--- config.mk ---
export PLATFORM = ihp-sg13g2
export DESIGN_NAME = data_path_ctrl
export DESIGN_NICKNAME = d
export VERILOG_FILES = /design/src/rtl/data_path_ctrl.sv
export SDC_FILE = /design/constraint.sdc
export NUM_CORES = 1
export LEC_CHECK = 0
export BUFFER_PORTS_ARGS = -buffer_cell sg13g2_buf_2
export CAP_MARGIN = 20
export CORE_MARGIN = 18
export CORE_UTILIZATION = 41
export CTS_CLUSTER_DIAMETER = 80
export CTS_CLUSTER_SIZE = 4
export DETAILED_ROUTE_END_ITERATION = 10
export GPL_TIMING_DRIVEN = 0
export PLACE_DENSITY = 0.76
export SKIP_CTS_REPAIR_TIMING = 1
export SYNTH_ARGS = -nofsm -noshare
export SYNTH_HDL_FRONTEND = slang
export SYNTH_SLANG_ARGS = --single-unit
--- constraint.sdc ---
create_clock -name clk -period 1.7 [get_ports clk]
set_input_delay 0.085 -clock clk [delete_from_list [all_inputs] [get_ports clk]]
set_output_delay 0.085 -clock clk [all_outputs]
set_load 0.01 [all_outputs]
--- src/rtl/data_path_ctrl.sv ---
// Moore controller sequencing data_path through load, iterate and finalize phases.
// Optional debug ports (dbg_state, dbg_cycles) are enabled by defining DATA_PATH_CTRL_DBG_EN.
module data_path_ctrl #(
  parameter int unsigned MAX_ITER = 1024,
  parameter int unsigned CNT_W    = 16
) (
  input  logic             clk,
  input  logic             reset,
  input  logic             start,
  input  logic [31:0]      output2,
  input  logic [31:0]      output5,
  output logic             Enable3,
  output logic             Enable6,
  output logic             Enable7,
  output logic             busy,
  output logic             done,
  output logic             timeout_err,
  output logic [CNT_W-1:0] iter_count
`ifdef DATA_PATH_CTRL_DBG_EN
  ,
  output logic [2:0]       dbg_state,
  output logic [31:0]      dbg_cycles
`endif
);

  typedef enum logic [2:0] {
    StIdle  = 3'd0,
    StCheck = 3'd1,
    StInit  = 3'd2,
    StTest  = 3'd3,
    StLoop  = 3'd4,
    StFinal = 3'd5,
    StDone  = 3'd6
  } state_e;

  localparam logic [CNT_W-1:0] MaxIter = CNT_W'(MAX_ITER);

  state_e           state_q, state_d;
  logic [CNT_W-1:0] iter_q, iter_d;
  logic             timeout_q, timeout_d;

  // Only bit 0 of output5 carries the loop-continue condition.
  logic unused_status;
  assign unused_status = ^output5[31:1];

  always_ff @(posedge clk or posedge reset) begin
    if (reset) begin
      state_q   <= StIdle;
      iter_q    <= '0;
      timeout_q <= 1'b0;
    end else begin
      state_q   <= state_d;
      iter_q    <= iter_d;
      timeout_q <= timeout_d;
    end
  end

  always_comb begin
    state_d   = state_q;
    iter_d    = iter_q;
    timeout_d = timeout_q;
    case (state_q)
      StIdle:  if (start) state_d = StCheck;
      StCheck: if (output2 != 32'd0) state_d = StInit;
      StInit: begin
        state_d   = StTest;
        iter_d    = '0;
        timeout_d = 1'b0;
      end
      StTest: begin
        if (!output5[0]) begin
          state_d = StFinal;
        end else if (iter_q < MaxIter) begin
          state_d = StLoop;
        end else begin
          // Runaway loop: abort straight to DONE without finalizing.
          state_d   = StDone;
          timeout_d = 1'b1;
        end
      end
      StLoop: begin
        state_d = StTest;
        iter_d  = iter_q + 1'b1;
      end
      StFinal: state_d = StDone;
      StDone:  state_d = StIdle;
      default: state_d = StIdle;
    endcase
  end

  assign Enable3     = (state_q == StInit);
  assign Enable6     = (state_q == StLoop);
  assign Enable7     = (state_q == StFinal);
  assign done        = (state_q == StDone);
  assign busy        = (state_q != StIdle);
  assign timeout_err = timeout_q;
  assign iter_count  = iter_q;

`ifdef DATA_PATH_CTRL_DBG_EN
  logic [31:0] dbg_cycles_q;

  always_ff @(posedge clk or posedge reset) begin
    if (reset) begin
      dbg_cycles_q <= '0;
    end else if (state_q == StInit) begin
      dbg_cycles_q <= '0;
    end else if (busy && (dbg_cycles_q != 32'hFFFF_FFFF)) begin
      dbg_cycles_q <= dbg_cycles_q + 32'd1;
    end
  end

  assign dbg_state  = state_q;
  assign dbg_cycles = dbg_cycles_q;
`endif

endmodule
[Word level (Yosys, flattened, before mapping)]
Index checks and enable logic that the tools add are counted.
Operators by class
  add/subtract/negate cells: 1
  magnitude comparators: 1
  mux-type cells: 9
  equality and inequality tests: 10
  reduce and logical (&&, ||, !) cells: 8
Operators by type and width (number)
  $pmux W16 S2: 1
  $reduce_bool A32 Y1: 1
  $add A16 B1 Y16 const B: 1
  $lt A16 B11 Y1 const B: 1
  $pmux W3 S5: 1
  $eq A3 B3 Y1 const B: 3
  $ne A2 B2 Y1 const B: 4
  $eq A3 B2 Y1 const B: 2
  $mux W3: 2
  $mux W2: 2
  $reduce_bool A2 Y1: 2
  $eq A3 B1 Y1 const B: 1
  $logic_not A3 Y1: 1
  $reduce_and A3 Y1: 1
  $reduce_bool A3 Y1: 1
  $mux W1: 2
  $pmux W1 S2: 1
  $reduce_and A2 Y1: 1
  $reduce_or A2 Y1: 1
Storage, ports and cells
  bits of input ports: 67
  logic and storage cells: 32
  bits in registers: 20

[Longest topological paths before layout]
Gate-level depths: netlist of run 1.
  depth after elaboration: 4
  gate-level depth with buffers: 7

[Worst setup path before layout of run 1]
No wires, ideal clock.
  kind: flip-flop to flip-flop
  from: register iter_q[0] (netlist: iter_count[0])
  to: register iter_q[13] (netlist: iter_count[13])
  period minus slack after synthesis: 1.055 ns
  data required time: 1.581 ns
  path buffers: 1
  stages on the path, launching flop included: 6
  data arrival time: 0.936 ns
  slack: 0.645 ns
  path through: dfrbpq_1 -> nand4_1 -> buf_2 -> or4_1 -> a21o_1 -> a21o_1
Between the ends
  cells in the longest elaborated chain, start to end: 2
RTL lines
  start: declaration: line 39  | logic [CNT_W-1:0] iter_q, iter_d;
  start signal: assignment: line 53  | iter_q <= iter_d;
  $add A16 B1 Y16: line 83  | iter_d = iter_q + 1'b1;
  $pmux W16 S2: line 62  | case (state_q)
No other way between the ends.
A chain may end at the register's enable or synchronous reset.

[Worst setup path in the final report of run 1]
  from: register state_q[2]
  to: register iter_q[6] (netlist: iter_count[6])
Between the ends
  cells in the longest elaborated chain, start to end: 2
RTL lines
  start: declaration: line 38  | state_e state_q, state_d;
  start signal: assignment: line 48  | state_q <= StIdle;
  start signal: assignment: line 52  | state_q <= state_d;
  $eq A3 B3 Y1 / $eq A3 B2 Y1 (equally long branches): line 62
  $pmux W16 S2 / $reduce_bool A2 Y1 (equally long branches)
Several ways; a longest one is shown, not always the timed one.

==> results of run 1 <==
==> synth_stat cells (2+ instances only) <==
| library cell | instances |
|---|---|
| a21o_1 | 13 |
| a21oi_1 | 7 |
| a22oi_1 | 3 |
| and2_1 | 7 |
| and4_1 | 2 |
| buf_2 | 2 |
| buf_4 | 2 |
| buf_8 | 2 |
| dfrbpq_1 | 20 |
| inv_1 | 9 |
| mux2_1 | 3 |
| nand2_1 | 9 |
| nand2b_1 | 3 |
| nand3_1 | 7 |
| nand4_1 | 6 |
| nor2_1 | 7 |
| nor2b_1 | 2 |
| nor3_1 | 9 |
| nor4_1 | 12 |
| o21ai_1 | 9 |
| or2_1 | 3 |
==> final timing paths <==
path | startpoint | to | slack, ns
setup / recovery | state_q[2] | iter_count[6] | 0.25
hold / removal | output5[0] | timeout_err | 0.11
setup reg to reg | state_q[2] | iter_count[6] | 0.25
hold reg to reg | timeout_err | timeout_err | 0.29
max in group asynchronous | reset | iter_count[0] | 1.09
min in group asynchronous | reset | iter_count[6] | 0.30
==> area by class of cell <==
type | count | share of cell area
multi-input combinational | 110 | 0.390
sequential | 20 | 0.335
inverter | 10 | 0.0192
clock buffer | 5 | 0.0248
timing repair buffer | 65 | 0.196
buffer | 7 | 0.0347
==> worst min-delay path, stage by stage <==
cell,delay (ns)
buf_2,0.07
nand4_1,0.05
a21oi_1,0.06
==> power groups by stage <==
stage / Clock, W / Combinational, W / Sequential [W]
global route: 0.000232 / 0.000516 / 0.000756
detailed placement: 0 / 0.000466 / 0.000757
CTS: 0.000215 / 0.000468 / 0.000749
global placement: 0 / 0.000446 / 0.000757
finish: 0.000209 / 0.000467 / 0.000749
floorplan: 0 / 0.000315 / 0.000752
==> state kept, by name, summed over array words and instances, names as in the netlist <==
signal and cells:
state_q 3, timeout_err 1, iter_count 16
==> cell usage in the layout (no fill, tap or decap), types with 2 or more instances in the layout <==
cell type   n
and2_1      7
buf_8       2
nor4_1     12
nor3_1      9
nand4_1     6
buf_4       7
and4_1      2
o21ai_1     9
a21oi_1     7
nor2b_1     2
buf_2      59
nor2_1      7
dfrbpq_1   20
mux2_1      3
nand2b_1    3
nand2_1     9
a22oi_1     3
buf_1       9
a21o_1     13
inv_1       9
or2_1       3
nand3_1     7
==> kinds of logic after synthesis <==
kind of cell	Yosys count	synth area share
AND/OR/NAND/NOR	73	0.312
AO/OA/AOI/OAI	33	0.157
flip-flops	20	0.430
buffers and inverters	17	0.0692
multiplexers	4	0.0326
==> stage by stage <==
stage,cell area [µm²],power (W),cells
after floorplan,2280,0.00107,147
after global placement,2800,0.00120,204
after detailed placement,2860,0.00122,212
after CTS,2930,0.00143,217
after global routing,2930,0.00150,217
final,2930,0.00143,217
==> metal layers <==
metal | share of wire | track usage
Metal2 | 0.46 | 0.150
Metal3 | 0.51 | 0.112
Metal4 | 0.025 | 0
Metal5 | 0 | 0
==> results.json, run 1 <==
{
  "outcome": "completed",
  "hold_depth": 3,
  "die_h_um": 111,
  "synth_seq_area_share": 0.430,
  "synth_warnings": 1,
  "power_frac_seq": 0.526,
  "critical_path_class": "reg -> reg",
  "die_x_um": 111,
  "drt_iter0_drc": 84,
  "required_ns": 1.78,
  "cpMaxStageDelayCell": "dfrbpq_1",
  "post_drt_wl_per_cell_um": 24.8,
  "port_buffers": 57,
  "critPathBufInv": 5,
  "ctsLongestPathBuffers": 2,
  "layout_setup_ws_ns": 0.247,
  "cap_violations": 0,
  "fmax_mhz": 688,
  "setup_tns_ns": 0,
  "tap_cells": 0,
  "place_ws_ns": 0.258,
  "wl_metal4_um": 137,
  "comb_power_share": 0.328,
  "rows": 19,
  "cts_max_level": 2,
  "syn-cell-area_um2": 2280,
  "synthDistinctLibCells": 31,
  "setup_violations": 0,
  "place.gp.congestion": 0.590,
  "drc": 0,
  "power_density_nw_per_um2": 487,
  "clkSlewWorstSetupHoldPaths_ns": 0.04,
  "synth.top_cell.area_share": 0.430,
  "syn_nets": 214,
  "seqCellArea_um2": 980,
  "maxSlewViolCount": 0,
  "crit_chain": "buf_8 -> buf_1 -> nor2b_2 -> nand2_2 -> inv_2 -> buf_8 -> buf_1 -> a21o_1 -> a21o_1",
  "clock_sinks": 20,
  "grt_pass1_vias": 1400,
  "synth_area_leader_cell": "dfrbpq_1",
  "numCtsBuffers": 5,
  "period_minus_slack_ns": 1.45,
  "wl_metal2_um": 2500,
  "io_pins": 89,
  "slowest_delay_ns": 0.19,
  "die_area_um2": 12200,
  "rsz0062_at_grt": "no",
  "worst_setup_path_end_kind": "flip-flop",
  "first_pass_iters": 4,
  "fill_cells": 297,
  "dr_total_vias": 1284,
  "totalWireLength_um": 5390,
  "cp_top_family": "buffers and inverters",
  "grt_overflow_total": 0,
  "grt_pass1_wl_um": 8680,
  "critPathLaunchType": "flip-flop",
  "antenna_found_initial": 0,
  "area_growth_pct": 28.4,
  "cp.arrival_ns": 1.53,
  "fin_nets": 286,
  "hold_ws_ns": 0.106,
  "swShare": 0.273,
  "ys.flop_type": "dfrbpq_1",
  "worstPathMaxFanout": 8,
  "wl_metal3_um": 2750,
  "multi_input_area_um2": 1140,
  "p_sw_w": 0.000389,
  "core_area_um2": 5310,
  "avgSynthCellArea_um2": 15.5,
  "cp.depth": 9,
  "drive_gt1_frac": 0.341,
  "p_leak_nw": 166,
  "tightest_slew_ns": 0.314,
  "drtAntennaViolNets": 0,
  "final_core_util": 0.552,
  "r2r_cells": 9,
  "grt_max_degree": 9,
  "peakVddDrop_uv": 9520,
  "finalCritPeriodShare": 0.855,
  "via_per_inst": 5.92,
  "ys_top_cells_by_area": "dfrbpq_1 (43%), a21o_1 (7.2%), nor4_1 (5.7%)",
  "synth_seq_cells": 20,
  "maxSlewHeadroom": 0.875,
  "clkPwrFrac": 0.147,
  "start_util": 0.430,
  "clk_latency_ns": 0.19,
  "cts_tree": "done",
  "grtUsageTotal": 0.0643,
  "min_path_type": "in -> reg",
  "fin_skew_ns": 0.00543,
  "intPower_w": 0.00104,
  "syn_inst": 147,
  "fanout_violations": 0,
  "cts-root-buf": "buf_4",
  "diodes": 0,
  "dpl.hpwl_um": 4310,
  "hold_viol": 0
}
Note: power is estimated with default switching activity, not from simulation.
==> run 2: changes to the inputs <==
- ABC_AREA: unset -> 1
- PLACE_DENSITY: 0.76 -> 0.78
==> run 2 against run 1 <==
Clock skew is 0.0034 ns lower. Largest cell class is now sequential cells. Critical path type unchanged. Critical endpoint is now iter_count[15]. Synthesized cell count is 0.68% higher. Synthesized area is 11% lower.
==> results.json, run 2 <==
{
  "synth_compound_gate_area_share": 0.0956,
  "synthTopCellsByCount": "inv_1 (27), nand2_1 (22), dfrbpq_1 (20), nand3_1 (18), nor2_1 (16)",
  "synth_seq_cells": 20,
  "synth_comb_area_leader": "simple AND/OR/NAND/NOR gates",
  "drt_iter0_drc": 67,
  "clkSlewWorstSetupHoldPaths_ns": 0.04,
  "cts_max_level": 2,
  "place.gp.congestion": 0.587,
  "min_path_type": "in -> reg",
  "clkPwrFrac": 0.164,
  "grtUsageTotal": 0.0609,
  "synth.top_cell.area_share": 0.483,
  "die_area_um2": 11300,
  "synth_warnings": 1,
  "comb_power_share": 0.233,
  "hold_ws_ns": 0.109,
  "outcome": "completed",
  "intPower_w": 0.000937,
  "power_density_nw_per_um2": 458,
  "critPathLaunchType": "flip-flop",
  "die_h_um": 106,
  "place_area_um2": 2580,
  "fin_area_um2": 2710,
  "die_x_um": 106,
  "dpl.hpwl_um": 4000,
  "synthXorXnorAreaFrac": 0,
  "tap_cells": 0,
  "ctsLongestPathBuffers": 2,
  "final_common_cell": "buf_2",
  "cp.arrival_ns": 1.60,
  "power_frac_seq": 0.603,
  "syn_inst": 148,
  "cts-root-buf": "buf_4",
  "port_buffers": 57,
  "dp.cells": 210,
  "maxSlewViolCount": 0,
  "instances_no_fill": 221,
  "avgSynthCellArea_um2": 13.7,
  "mostFrequentLayoutCells": "buf_2 (57), inv_1 (27), nand2_1 (22), dfrbpq_1 (19), nand3_1 (18)",
  "first_pass_iters": 4,
  "largest_register_ffs": 16,
  "area_growth_pct": 33.4,
  "dr_total_vias": 1174,
  "p_leak_nw": 143,
  "critical_path_class": "reg -> reg",
  "fin_skew_ns": 0.00202,
  "worstPathMaxFanout": 5,
  "muxShareOfSynthArea": 0,
  "tightest_slew_ns": 0.229,
  "required_ns": 1.77,
  "grt_pass1_vias": 1220,
  "ys_top_cells_by_area": "dfrbpq_1 (48%), nand3_1 (8.0%), nand2_1 (7.9%)",
  "ys.flop_type": "dfrbpq_1",
  "maxSlewHeadroom": 0.909,
  "fill_cells": 268,
  "cts_tree": "done",
  "synthDistinctLibCells": 18,
  "setup_violations": 0,
  "cap_violations": 0,
  "core_area_um2": 4770,
  "fanout_violations": 0,
  "synth_simple_gate_area_share": 0.342,
  "drive_gt1_frac": 0.308,
  "totalWireLength_um": 4820,
  "swShare": 0.244,
  "fmax_mhz": 652,
  "finalCritPeriodShare": 0.902,
  "post_drt_wl_per_cell_um": 21.8,
  "worst_setup_path_end_kind": "flip-flop",
  "synth_seq_area_share": 0.483,
  "p_total_w": 0.00124,
  "antenna_found_initial": 0,
  "numCtsBuffers": 5,
  "hold_viol": 0,
  "rows": 18,
  "grt_pass1_wl_um": 7330,
  "syn_nets": 215,
  "p_sw_w": 0.000303,
  "clock_sinks": 20,
  "clk_latency_ns": 0.18,
  "grt_max_degree": 9,
  "via_per_inst": 5.31,
  "io_pins": 89,
  "peakVddDrop_uv": 6860,
  "synth_area_leader_cell": "dfrbpq_1",
  "synth.most_common_cell": "inv_1",
  "syn-cell-area_um2": 2030,
  "start_util": 0.426,
  "diodes": 0,
  "drc": 0,
  "fin_nets": 290,
  "drtAntennaViolNets": 0,
  "period_minus_slack_ns": 1.53,
  "grt_overflow_total": 0
}
## run 2: changes by cell type in the layout (fill, tap and decap cells not counted), moves of 4 or more
cell     delta
nor2_1      +9
a21o_1     -12
and2_1      -7
nor4_1      -5
nand3_1    +11
nand4_1     -4
inv_1      +18
nand2_1    +13
nor3_1      -7
o21ai_1     +6
## run 2: kinds of logic (layout without fill, tap and decap cells)
kind of cell           count (synthesis)  count (layout)
AOI/OAI and AO/OA                     21              21
buffers and inverters                 29             102
DFF                                   20              20
and+or+nand+nor                       78              78
## run 2: stage by stage
| step | utilization | worst slack, ns | TNS, ns |
|---|---|---|---|
| 6_report | 0.568 | 0.166 | 0 |
| 3_3_place_gp | 0.534 | 0.118 | 0 |
| 2_1_floorplan | - | 0.280 | 0 |
| 3_5_place_dp | 0.542 | 0.0852 | 0 |
| 4_1_cts | 0.557 | 0.0688 | 0 |
| 5_1_grt | 0.568 | -0.00148 | -0.00148 |
## run 2: final cells by class
cell class	instances	area, µm²	share of cell area
Clock buffer	5	72.6	0.0268
Inverter	27	147	0.0543
Buffer	2	14.5	0.00536
Sequential cell	20	982	0.362
Multi-Input combinational cell	99	889	0.328
Timing Repair Buffer	68	604	0.223
## run 2: worst max-delay path: stages (launching register included)
cell and delay (ns):
dfrbpq_2 0.21, nand2_2 0.08, nor3_2 0.14, nand4_1 0.15, buf_4 0.11, nor3_2 0.10
nand3_1 0.17, nor3_2 0.14, nand3_1 0.15, nor2_1 0.08, nor2_1 0.04, nor2_1 0.05
## run 2: routing by layer
| metal | routed length [µm] | GRT usage | part of all wire | vias up |
|---|---|---|---|---|
| Metal1 | - | - | - | 656 |
| Metal2 | 2330 | 0.136 | 0.48 | 496 |
| Metal3 | 2440 | 0.110 | 0.51 | 22 |
| Metal4 | 47 | 0 | 0.0098 | 0 |
| Metal5 | 0 | 0 | 0 | - |
## run 2: power by group through the flow
stage               Clock, W  Combinational [W]  Sequential, W
floorplan                  0           0.000163       0.000749
global placement           0           0.000276       0.000751
detailed placement         0           0.000291       0.000752
CTS                 0.000208           0.000292       0.000745
global route        0.000227           0.000324       0.000752
finish              0.000204           0.000289       0.000747
## run 2: final timing paths
check,end,depth (start not counted),from,slack (ns)
setup / recovery,iter_count[15],11,iter_count[0],0.17
hold / removal,timeout_err,3,output5[0],0.11
setup reg to reg,iter_count[15],11,iter_count[0],0.17
hold reg to reg,iter_count[0],1,iter_count[0],0.30
max in group asynchronous,state_q[2],4,reset,1.12
min in group asynchronous,iter_count[8],3,reset,0.28
